==> src/rtl/calc_pkg.sv <==
// Shared types for the four-function BCD calculator.
// Combinational definitions only; no latency.
// No flow control; types and button codes only.
package calc_pkg;

  localparam int NumDigits = 8;

  typedef logic [3:0] bcd_t;

  // value = d7.d6..d0 x 10^exponent, significand[7] is the leading digit
  typedef struct packed {
    logic                     sign;
    logic [2:0]               exponent;
    bcd_t [NumDigits-1:0]     significand;
  } num_t;

  typedef enum logic [1:0] {
    OP_ADD = 2'd0,
    OP_SUB = 2'd1,
    OP_MUL = 2'd2,
    OP_DIV = 2'd3
  } op_t;

  // Plain vector so that undefined codes can reach the controller and be ignored
  typedef logic [4:0] active_button_t;

  localparam active_button_t B_NONE   = 5'd0;
  localparam active_button_t B_NUM_0  = 5'd1;
  localparam active_button_t B_NUM_9  = 5'd10;
  localparam active_button_t B_OP_ADD = 5'd11;
  localparam active_button_t B_OP_SUB = 5'd12;
  localparam active_button_t B_OP_MUL = 5'd13;
  localparam active_button_t B_OP_DIV = 5'd14;
  localparam active_button_t B_OP_EQ  = 5'd15;
  localparam active_button_t B_CLEAR  = 5'd16;

endpackage

==> src/rtl/calc_controller.sv <==
// Sequencing FSM of the BCD calculator: digit entry, operators, equals/repeat, ALU handshake.
// Digit/operator/clear events complete in one cycle; ALU operations take REQ + WAIT cycles.
// Button events are dropped while an ALU transaction is outstanding; ALU side is valid/ready.
module calc_controller
  import calc_pkg::*;
(
  input  logic           clk_i,
  input  logic           rst_i,
  input  active_button_t active_button_i,
  input  logic           new_input_i,
  output logic           override_shift_amount_o,
  output logic [2:0]     new_shift_amount_o,
  output logic           display_we_o,
  output num_t           display_wdata_o,
  input  num_t           display_rdata_i,
  output logic           upper_we_o,
  output num_t           upper_wdata_o,
  input  num_t           upper_rdata_i,
  output num_t           alu_left_o,
  output num_t           alu_right_o,
  output op_t            alu_op_o,
  input  logic           alu_in_ready_i,
  output logic           alu_in_valid_o,
  input  num_t           alu_result_i,
  output logic           alu_out_ready_o,
  input  logic           alu_out_valid_i
);

  localparam logic [1:0] ST_IDLE = 2'd0;
  localparam logic [1:0] ST_REQ  = 2'd1;
  localparam logic [1:0] ST_WAIT = 2'd2;

  localparam logic [1:0] MODE_REPEAT  = 2'd0;
  localparam logic [1:0] MODE_FRESH   = 2'd1;
  localparam logic [1:0] MODE_PENDING = 2'd2;

  logic [1:0] state_q, state_d;
  logic [1:0] mode_q, mode_d;
  op_t        op_q, op_d;
  op_t        next_op_q, next_op_d;
  logic       new_entry_q, new_entry_d;
  logic [3:0] digits_q, digits_d;
  logic       chain_q, chain_d;
  num_t       alu_left_q, alu_left_d;
  num_t       alu_right_q, alu_right_d;
  op_t        alu_op_q, alu_op_d;

  logic       display_we, upper_we;
  num_t       display_wdata, upper_wdata;

  logic       btn_digit, btn_op;
  bcd_t       btn_val;
  op_t        btn_op_val;
  logic [2:0] dig_idx;

  // Button decode: digit value and operator code from the raw button code
  always_comb begin
    btn_digit  = (active_button_i >= B_NUM_0) && (active_button_i <= B_NUM_9);
    btn_op     = (active_button_i >= B_OP_ADD) && (active_button_i <= B_OP_DIV);
    btn_val    = 4'(active_button_i - B_NUM_0);
    btn_op_val = op_t'(2'(active_button_i - B_OP_ADD));
    dig_idx    = 3'd7 - digits_q[2:0];
  end

  // Next-state, register writes and ALU handshake
  always_comb begin
    state_d       = state_q;
    mode_d        = mode_q;
    op_d          = op_q;
    next_op_d     = next_op_q;
    new_entry_d   = new_entry_q;
    digits_d      = digits_q;
    chain_d       = chain_q;
    alu_left_d    = alu_left_q;
    alu_right_d   = alu_right_q;
    alu_op_d      = alu_op_q;
    display_we    = 1'b0;
    display_wdata = '0;
    upper_we      = 1'b0;
    upper_wdata   = '0;
    alu_in_valid_o  = 1'b0;
    alu_out_ready_o = 1'b0;

    case (state_q)
      ST_IDLE: begin
        if (new_input_i) begin
          if (btn_digit) begin
            display_we  = 1'b1;
            new_entry_d = 1'b0;
            if (new_entry_q) begin
              // First digit of a new number replaces the display
              display_wdata.significand[NumDigits-1] = btn_val;
              digits_d = (btn_val != 4'd0) ? 4'd1 : 4'd0;
              if (mode_q == MODE_FRESH) begin
                // Operand typed after an operator: park the old value as the other operand
                upper_we    = 1'b1;
                upper_wdata = display_rdata_i;
                mode_d      = MODE_PENDING;
              end
            end else begin
              display_wdata = display_rdata_i;
              // Leading zeros leave the count at zero; digits beyond eight are dropped
              if (digits_q < 4'd8 && (digits_q != 4'd0 || btn_val != 4'd0)) begin
                display_wdata.significand[dig_idx] = btn_val;
                display_wdata.exponent             = digits_q[2:0];
                digits_d                           = digits_q + 4'd1;
              end
            end
          end else if (btn_op) begin
            if (mode_q == MODE_PENDING) begin
              // Chained operator: evaluate the pending operation first
              chain_d     = 1'b1;
              next_op_d   = btn_op_val;
              alu_left_d  = upper_rdata_i;
              alu_right_d = display_rdata_i;
              alu_op_d    = op_q;
              state_d     = ST_REQ;
            end else begin
              op_d        = btn_op_val;
              mode_d      = MODE_FRESH;
              new_entry_d = 1'b1;
              digits_d    = 4'd0;
            end
          end else if (active_button_i == B_OP_EQ) begin
            chain_d  = 1'b0;
            alu_op_d = op_q;
            if (mode_q == MODE_PENDING) begin
              alu_left_d  = upper_rdata_i;
              alu_right_d = display_rdata_i;
            end else begin
              alu_left_d  = display_rdata_i;
              alu_right_d = upper_rdata_i;
            end
            state_d = ST_REQ;
          end else if (active_button_i == B_CLEAR) begin
            display_we  = 1'b1;
            upper_we    = 1'b1;
            op_d        = OP_ADD;
            mode_d      = MODE_REPEAT;
            new_entry_d = 1'b1;
            digits_d    = 4'd0;
          end
        end
      end

      ST_REQ: begin
        alu_in_valid_o = 1'b1;
        if (alu_in_ready_i) state_d = ST_WAIT;
      end

      ST_WAIT: begin
        alu_out_ready_o = 1'b1;
        if (alu_out_valid_i) begin
          display_we    = 1'b1;
          display_wdata = alu_result_i;
          new_entry_d   = 1'b1;
          digits_d      = 4'd0;
          state_d       = ST_IDLE;
          if (chain_q) begin
            upper_we    = 1'b1;
            upper_wdata = alu_result_i;
            op_d        = next_op_q;
            mode_d      = MODE_FRESH;
          end else begin
            // Repeated equals keeps the other operand so it can be reapplied
            if (mode_q != MODE_REPEAT) begin
              upper_we    = 1'b1;
              upper_wdata = display_rdata_i;
            end
            mode_d = MODE_REPEAT;
          end
        end
      end

      default: state_d = ST_IDLE;
    endcase

    if (rst_i) begin
      alu_in_valid_o  = 1'b0;
      alu_out_ready_o = 1'b0;
    end
  end

  // Outputs are forced quiet while reset is held
  always_comb begin
    display_we_o            = display_we & ~rst_i;
    upper_we_o              = upper_we & ~rst_i;
    display_wdata_o         = rst_i ? '0 : display_wdata;
    upper_wdata_o           = rst_i ? '0 : upper_wdata;
    override_shift_amount_o = ~rst_i & ~new_entry_q & (digits_q != 4'd0);
    new_shift_amount_o      = rst_i ? 3'd0 : (digits_q[2:0] - 3'd1);
    alu_left_o              = alu_left_q;
    alu_right_o             = alu_right_q;
    alu_op_o                = alu_op_q;
  end

  // State registers with synchronous reset; reset abandons any ALU transaction
  always_ff @(posedge clk_i) begin
    if (rst_i) begin
      state_q     <= ST_IDLE;
      mode_q      <= MODE_REPEAT;
      op_q        <= OP_ADD;
      next_op_q   <= OP_ADD;
      new_entry_q <= 1'b1;
      digits_q    <= 4'd0;
      chain_q     <= 1'b0;
      alu_left_q  <= '0;
      alu_right_q <= '0;
      alu_op_q    <= OP_ADD;
    end else begin
      state_q     <= state_d;
      mode_q      <= mode_d;
      op_q        <= op_d;
      next_op_q   <= next_op_d;
      new_entry_q <= new_entry_d;
      digits_q    <= digits_d;
      chain_q     <= chain_d;
      alu_left_q  <= alu_left_d;
      alu_right_q <= alu_right_d;
      alu_op_q    <= alu_op_d;
    end
  end

endmodule

==> config.mk <==
export PLATFORM = asap7
export DESIGN_NAME = calc_controller
export DESIGN_NICKNAME = d
export VERILOG_FILES = /design/src/rtl/calc_pkg.sv /design/src/rtl/calc_controller.sv
export SDC_FILE = /design/constraint.sdc
export NUM_CORES = 1
export LEC_CHECK = 0
export BUFFER_PORTS_ARGS = -buffer_cell BUFx2_ASAP7_75t_R
export CORE_ASPECT_RATIO = 0.5
export CORE_MARGIN = 1.2
export CORE_UTILIZATION = 47
export CORNER = BC
export CTS_CLUSTER_DIAMETER = 5
export DETAILED_ROUTE_END_ITERATION = 8
export PLACE_DENSITY = 0.74
export SYNTH_ARGS = -nofsm -noshare
export SYNTH_HDL_FRONTEND = slang
export SYNTH_SLANG_ARGS = --single-unit
==> constraint.sdc <==
# times in ps, capacitances in fF
create_clock -name clk_i -period 590 [get_ports clk_i]
set_input_delay 59 -clock clk_i [delete_from_list [all_inputs] [get_ports clk_i]]
set_output_delay 59 -clock clk_i [all_outputs]
set_load 2 [all_outputs]
Word-level counts from Yosys, hierarchy flattened
Cells that the tools add are included.
- register bits after elaboration: 88
- bits in latches: 0
- bits in writable memories: 0
- bits in read-only memories: 0
- bits of input ports: 118
- memories kept: 0
- add/sub/neg operators: 5
- multiply operators: 0
- divide/modulo/power cells: 0
- $lt $le $gt $ge: 7
- equality and inequality tests: 23
- shifts and indexed selects: 0
- multiplexer cells: 100
- bitwise logic cells: 7
- reductions and logical operators: 18
- operators with widths (cell ; number):
    $mux W36 ; 20
    $pmux W36 S2 ; 2
    $mux W2 ; 25
    $mux W4 ; 12
    $mux W35 ; 1
    $bwmux W32 ; 1
    $mux W1 ; 29
    $mux W28 ; 1
    $ne A3 B3 Y1 const B ; 7
    $ne A4 B4 Y1 const B ; 4
    $reduce_and A8 Y1 ; 2
    $demux W4 S3 ; 1
    $reduce_and A6 Y1 ; 2
    $le A5 B4 Y1 const B ; 2
    $ne A2 B2 Y1 const B ; 5
    $reduce_and A5 Y1 ; 2
    $pmux W2 S2 ; 2
    $pmux W4 S2 ; 1
    $reduce_bool A4 Y1 ; 2
    $reduce_and A7 Y1 ; 1
    $pmux W1 S2 ; 3
    $pmux W2 S3 ; 1
    $reduce_bool A2 Y1 ; 3
    $eq A5 B4 Y1 const B ; 1
    20 further kinds ; 30

Depth between registers and ports, before layout
Gate-level depths: netlist of run 1.
- depth in word-level cells: 12
- gate-level depth with buffers: 9

Worst setup path after synthesis of run 1
No wires, ideal clock.
- path type: in2out
- start point: input port active_button_i[1]
- end point: output port upper_wdata_o[10] (netlist name)
- data arrival time: 256.8 ps
- data required time: 531.0 ps
- slack: 274.2 ps
- cell stages on the path: 9
- path buffers: 3
- cell sequence: BUFx6f OR4x2 OA211x2 BUFx6f AO33x2 OA21x2 BUFx6f AO32x1 AND2x4
- RTL lines (element ; line ; source):
    from (decl) ; calc_controller.sv:9 ; input active_button_t active_button_i,
    to (decl) ; calc_controller.sv:17 ; output num_t upper_wdata_o,

==> results of run 1 <==
[cells by family after synthesis]
kind of cell / synth area share
flip-flops: 0.248
AO/OA/AOI/OAI: 0.377
AND/OR/NAND/NOR: 0.234
XOR/XNOR: 0.00465
buffers and inverters: 0.136
[metal layers]
metal	wire length (um)	up-vias
M5	282	0
M2	992	4911
M4	294	264
M7	0	-
M6	0	0
M3	1510	711
M1	-	3521
[metrics by stage]
stage	cell area, um2	instances	util	hold WS [ps]
after floorplan	103	906	-	39.0
after global placement	119	1176	0.557	40.1
after detailed placement	119	1176	0.557	40.0
after CTS	122	1192	0.567	19.3
after global routing	122	1192	0.567	18.5
final	122	1192	0.567	21.0
[registers in the layout, summed over array words and instances, names as in the netlist]
name / count
state_q: 2
chain_q: 1
op_q: 2
alu_right_o: 36
alu_left_o: 36
next_op_q: 2
mode_q: 2
new_entry_q: 1
digits_q: 4
alu_op_o: 2
[power by group through the flow]
stage                     Clock [uW]  Sequential, uW  Combinational (uW)
after detailed placement           0             244                 123
final                            173             235                 124
after floorplan                    0             242                87.1
after global placement             0             244                 122
after global routing             180             235                 129
after CTS                        174             235                 123
[synthesized netlist by cell type, types with 2 or more instances]
cell	number	share of area
XNOR2x2	2	0.0031
AO21x1	35	0.030
AO32x1	58	0.065
OR2x2	3	0.0025
AND2x4	30	0.042
BUFx3	4	0.0034
BUFx6f	7	0.0099
OAI21x1	7	0.0079
AND3x1	15	0.013
AOI21x1	8	0.0090
OA211x2	99	0.11
AND4x1	5	0.0049
INVx1	171	0.072
NAND2x1	107	0.090
OA21x2	21	0.021
AND2x2	68	0.057
DFFHQNx1	88	0.25
AOI211x1	74	0.13
NOR2x1	14	0.012
OR3x1	5	0.0042
OR4x2	2	0.0023
BUFx2	72	0.051
[layout make-up]
type	count	area, um2	area share
multi-input cells	564	63.7	0.524
flip-flops and latches	88	25.7	0.211
repair buffers	277	20.3	0.167
inverters	171	7.49	0.0616
well taps	76	2.22	0.0182
clock buffers	11	1.79	0.0147
clock inverters	5	0.394	0.00324
[worst min-delay path by stage]
| stage | startpoint | end | slack, ps | depth (start not counted) |
|---|---|---|---|---|
| floorplan | alu_left_o[0] | alu_left_o[0] | 39 | 1 |
| global placement | alu_left_o[3] | alu_left_o[3] | 40 | 1 |
| detailed placement | alu_right_o[7] | alu_right_o[7] | 40 | 1 |
| CTS | alu_in_ready_i | state_q[1] | 19 | 2 |
| global route | alu_in_ready_i | state_q[1] | 19 | 2 |
| finish | alu_in_ready_i | state_q[1] | 21 | 2 |
==> qor.yml, run 1 <==
timing:
  hold_viol: 0
  setup_viol: 0
  clock.fmax_ghz: 2.48
  tightest_slew_ps: 253
  period_minus_slack_ps: 404
  fin_crit_sh: 0.684
  drv_slew: 0
  max_slew_margin: 0.209
  skew_ps: 3.59
  rsz0062_at_grt: "no"
  fin_ws_ps: 186
  setup_tns_ps: 0
global_route:
  m2_usage: 0.240
  grt_first_pass_wirelength_um: 4610
  grt_remaining_overflow: 0
  grt_pass1_vias: 8813
  grt-busiest-layer: "M3"
  m3_usage: 0.252
  grt_usage: 0.119
  grt_max_degree: 76
  use_m4: 0.0283
power:
  power_switching_uw: 166
  pwr_density_cell_mw_per_mm2: 4370
  combPwrFrac: 0.233
  p_leak_uw: 0.0820
  seqPwrFrac: 0.442
  total_power_uw: 531
  p_int_uw: 366
  vdd_drop_max_uv: 1950
  clkPwrFrac: 0.325
  p_sw_frac: 0.312
clock_tree:
  cts_tree: "done"
  path_clk_slew_ps: 21
  post_cts_resize_count: 0
  cts_buffers: 9
  root_buffer: "BUFx4"
  cts_sinks: 88
  h-tree-depth: 3
  clkLatencyLatePin_ps: 50
  clk_path_buf_depth: 2
  cts.hold.buffers_added: 0
  postCtsSetupBuffers: 0
critical_path:
  reg2reg_to: "alu_left_o[35]"
  cp_slowest_cell: "AND3x1"
  cp_top_family: "simple AND/OR/NAND/NOR gates"
  critical_path_required_ps: 531
  path_depth: 5
  crit_path_start: "state_q[1]"
  crit_end: "display_wdata_o[10]"
  path_cells: "INVx1 -> AND3x1 -> AND2x2 -> OA21x2 -> BUFx2"
  crit_path_start_kind: "register"
  ff2ff_setup_slack_ps: 268
  r2r_start: "state_q[0]"
  reg2reg_depth: 6
  critPathMaxStageDelay_ps: 121
  cp_max_fo: 53
  end_kind: "output port"
  worst-path-buf-inv: 2
  path_class: "register to output port"
  worst_ep_arrival_time_ps: 345
routing:
  antenna_left: 0
  routed_wl_um: 3080
  drc: 0
  drt-initial-drc-count: 439
  viasPerCell: 7.89
  vias: 9407
  drt_pass1_iterations: 4
  wl_per_cell_um: 2.59
die:
  start_util: 0.483
  core_um2: 214
  die_y_um: 12.9
  dieArea_um2: 302
  fp.dieW_um: 23.4
  rows: 38
  pin_count: 272
logic_synthesis:
  avgSynthCellArea_um2: 0.114
  synth_cell_type_count: 33
  synth-async-reset-ratio: 0
  syn_nets: 1024
  synthCells: 906
  ys_ff_latch: 88
  netlist_area_um2: 103
  ys_seq_area_frac: 0.248
  yosysWarnings: 1
  ys.flop_type: "DFFHQNx1"
run:
  cap_violations: 0
outcome:
  outcome: "finished clean"
finish:
  n_fill_cell: 1211
  layout-drive-gt1-share: 0.472
  final_cell_mix: "271 x BUFx2, 170 x INVx1, 107 x NAND2x1"
  nets: 1229
  diodes: 0
  syn_to_final_growth_pct: 17.5
  final_common_cell: "BUFx2"
place:
  hpwl_um: 2380
  pre_cts_slack_ps: 206
  place_congestion: 0.600
  port_buffers: 271
hold_path:
  hold_path_class: "input port to register"
No activity file was read; power rests on OpenSTA's default activity.
==> run 2, diff against run 1 <==
- PLACE_DENSITY: 0.74 -> 0.76
- clock period: 590 -> 320 ps (I/O delays scaled with it)
==> qor.yml, run 2 (synthesized netlist as in run 1, its figures left out) <==
timing:
  skew_ps: 3.66
  fin_crit_sh: 0.963
  tightest_slew_ps: 269
  clock.fmax_ghz: 3.25
  period_minus_slack_ps: 308
  drv_slew: 0
  setup_tns_ps: 0
  rsz0062_at_grt: "no"
  max_slew_margin: 0.159
  hold_viol: 0
  setup_viol: 0
global_route:
  grt_usage: 0.118
  grt_max_degree: 81
  m2_usage: 0.241
  grt-busiest-layer: "M3"
  grt_first_pass_wirelength_um: 4560
  grt_pass1_vias: 8761
  m3_usage: 0.242
  use_m4: 0.0322
  grt_remaining_overflow: 0
finish:
  diodes: 0
  instances_no_fill: 1211
  final_cell_mix: "272 x BUFx2, 170 x INVx1, 107 x NAND2x1"
  layout-drive-gt1-share: 0.483
  nets: 1248
  syn_to_final_growth_pct: 19.6
  final_common_cell: "BUFx2"
  final_util: 0.577
critical_path:
  crit_path_start_kind: "register"
  path_cells: "INVx1 -> AND4x1 -> NOR2x1 -> AO21x1 -> AO32x1 -> AND2x2 -> BUFx2"
  critical_path_required_ps: 288
  critPathMaxStageDelay_ps: 60
  end_kind: "output port"
  worst_ep_arrival_time_ps: 276
  cp_max_fo: 10
  cp_slowest_cell: "DFFHQNx2"
  path_class: "register to output port"
power:
  p_leak_uw: 0.0845
  seqPwrFrac: 0.427
  combPwrFrac: 0.231
  clkPwrFrac: 0.342
  p_int_uw: 703
  p_sw_frac: 0.307
  pwr_density_cell_mw_per_mm2: 8190
  power_switching_uw: 311
  vdd_drop_max_uv: 3680
clock_tree:
  root_buffer: "BUFx4"
  cts_buffers: 9
  clk_path_buf_depth: 2
  clkLatencyLatePin_ps: 50
  cts_tree: "done"
  h-tree-depth: 3
  postCtsSetupBuffers: 0
  path_clk_slew_ps: 22
  cts_sinks: 88
routing:
  drt_pass1_iterations: 4
  vias: 9563
  antenna_left: 0
  viasPerCell: 7.90
  drt-initial-drc-count: 219
  drc: 0
  wl_per_cell_um: 2.55
  routed_wl_um: 3090
die:
  core_um2: 214
  pin_count: 272
  start_util: 0.483
  dieArea_um2: 302
  die_y_um: 12.9
  fp.dieW_um: 23.4
  rows: 38
place:
  dpl.cell_count: 1193
  place_congestion: 0.563
  hpwl_um: 2420
  port_buffers: 271
outcome:
  outcome: "finished clean"
run:
  cap_violations: 0
hold_path:
  hold_path_class: "input port to register"
## run 2: changes by cell type in the layout (fill, tap and decap cells not counted)
| cell | before | now |
|---|---|---|
| INVx6 | 0 | 1 |
| BUFx2 | 271 | 272 |
| BUFx4f | 0 | 1 |
| INVx3 | 4 | 1 |
| OA21x2 | 21 | 22 |
| BUFx6f | 1 | 5 |
| DFFHQNx1 | 88 | 86 |
| BUFx3 | 5 | 18 |
| BUFx12 | 0 | 1 |
| DFFHQNx2 | 0 | 2 |
## run 2: what timing repair did
action                                 4_1_cts  5_1_grt
endpoints found under the hold margin        1        0
hold buffers                                 1        0
setup endpoints to repair                    0       38
resized for setup                            0        2
## run 2: final timing paths
path / endpoint / slack (ps) / depth (start not counted) / start
max: display_wdata_o[9] / 12 / 7 / digits_q[0]
min: state_q[1] / 6 / 3 / alu_in_ready_i
max reg2reg: alu_left_o[4] / 74 / 7 / mode_q[1]
min reg2reg: alu_left_o[35] / 40 / 1 / alu_left_o[35]
## run 2: area by class of cell
cell class | count | area (um2)
timing repair buffer | 295 | 22.1
clock buffer | 13 | 2.14
sequential | 88 | 25.7
tap | 76 | 2.22
clock inverter | 3 | 0.292
inverter | 171 | 7.49
fill | 1167 | 90.6
multi-input combinational | 565 | 63.8
## run 2: power by group through the flow
stage / Clock [uW] / Sequential, uW / Combinational, uW
after floorplan: 0 / 447 / 161
after global placement: 0 / 450 / 228
after detailed placement: 0 / 450 / 230
after CTS: 349 / 433 / 231
after global routing: 360 / 434 / 243
final: 347 / 433 / 234
## run 2: per-stage QoR
step / hold WS (ps) / total power, uW / area (um2) / worst slack, ps
floorplan: 34.6 / 608 / 103 / 58.2
global placement: 40.1 / 678 / 121 / 28.7
detailed placement: 40.0 / 680 / 121 / 23.7
CTS: 3.48 / 1010 / 124 / 3.70
global route: 1.81 / 1040 / 124 / 2.31
finish: 5.59 / 1010 / 124 / 12.0
## run 2: critical path: cells and delay by family (launching register included)
family	cells	cell delay, ps
AOI/OAI and AO/OA	2	39
buffers and inverters	2	47
DFF	1	60
and+or+nand+nor	3	76
## run 2: metal layers
| layer | vias to the layer above | routed length [um] |
|---|---|---|
| M2 | 4989 | 1010 |
| M4 | 263 | 322 |
| M1 | 3561 | - |
| M5 | 0 | 280 |
| M6 | 0 | 0 |
| M3 | 750 | 1480 |
| M7 | - | 0 |
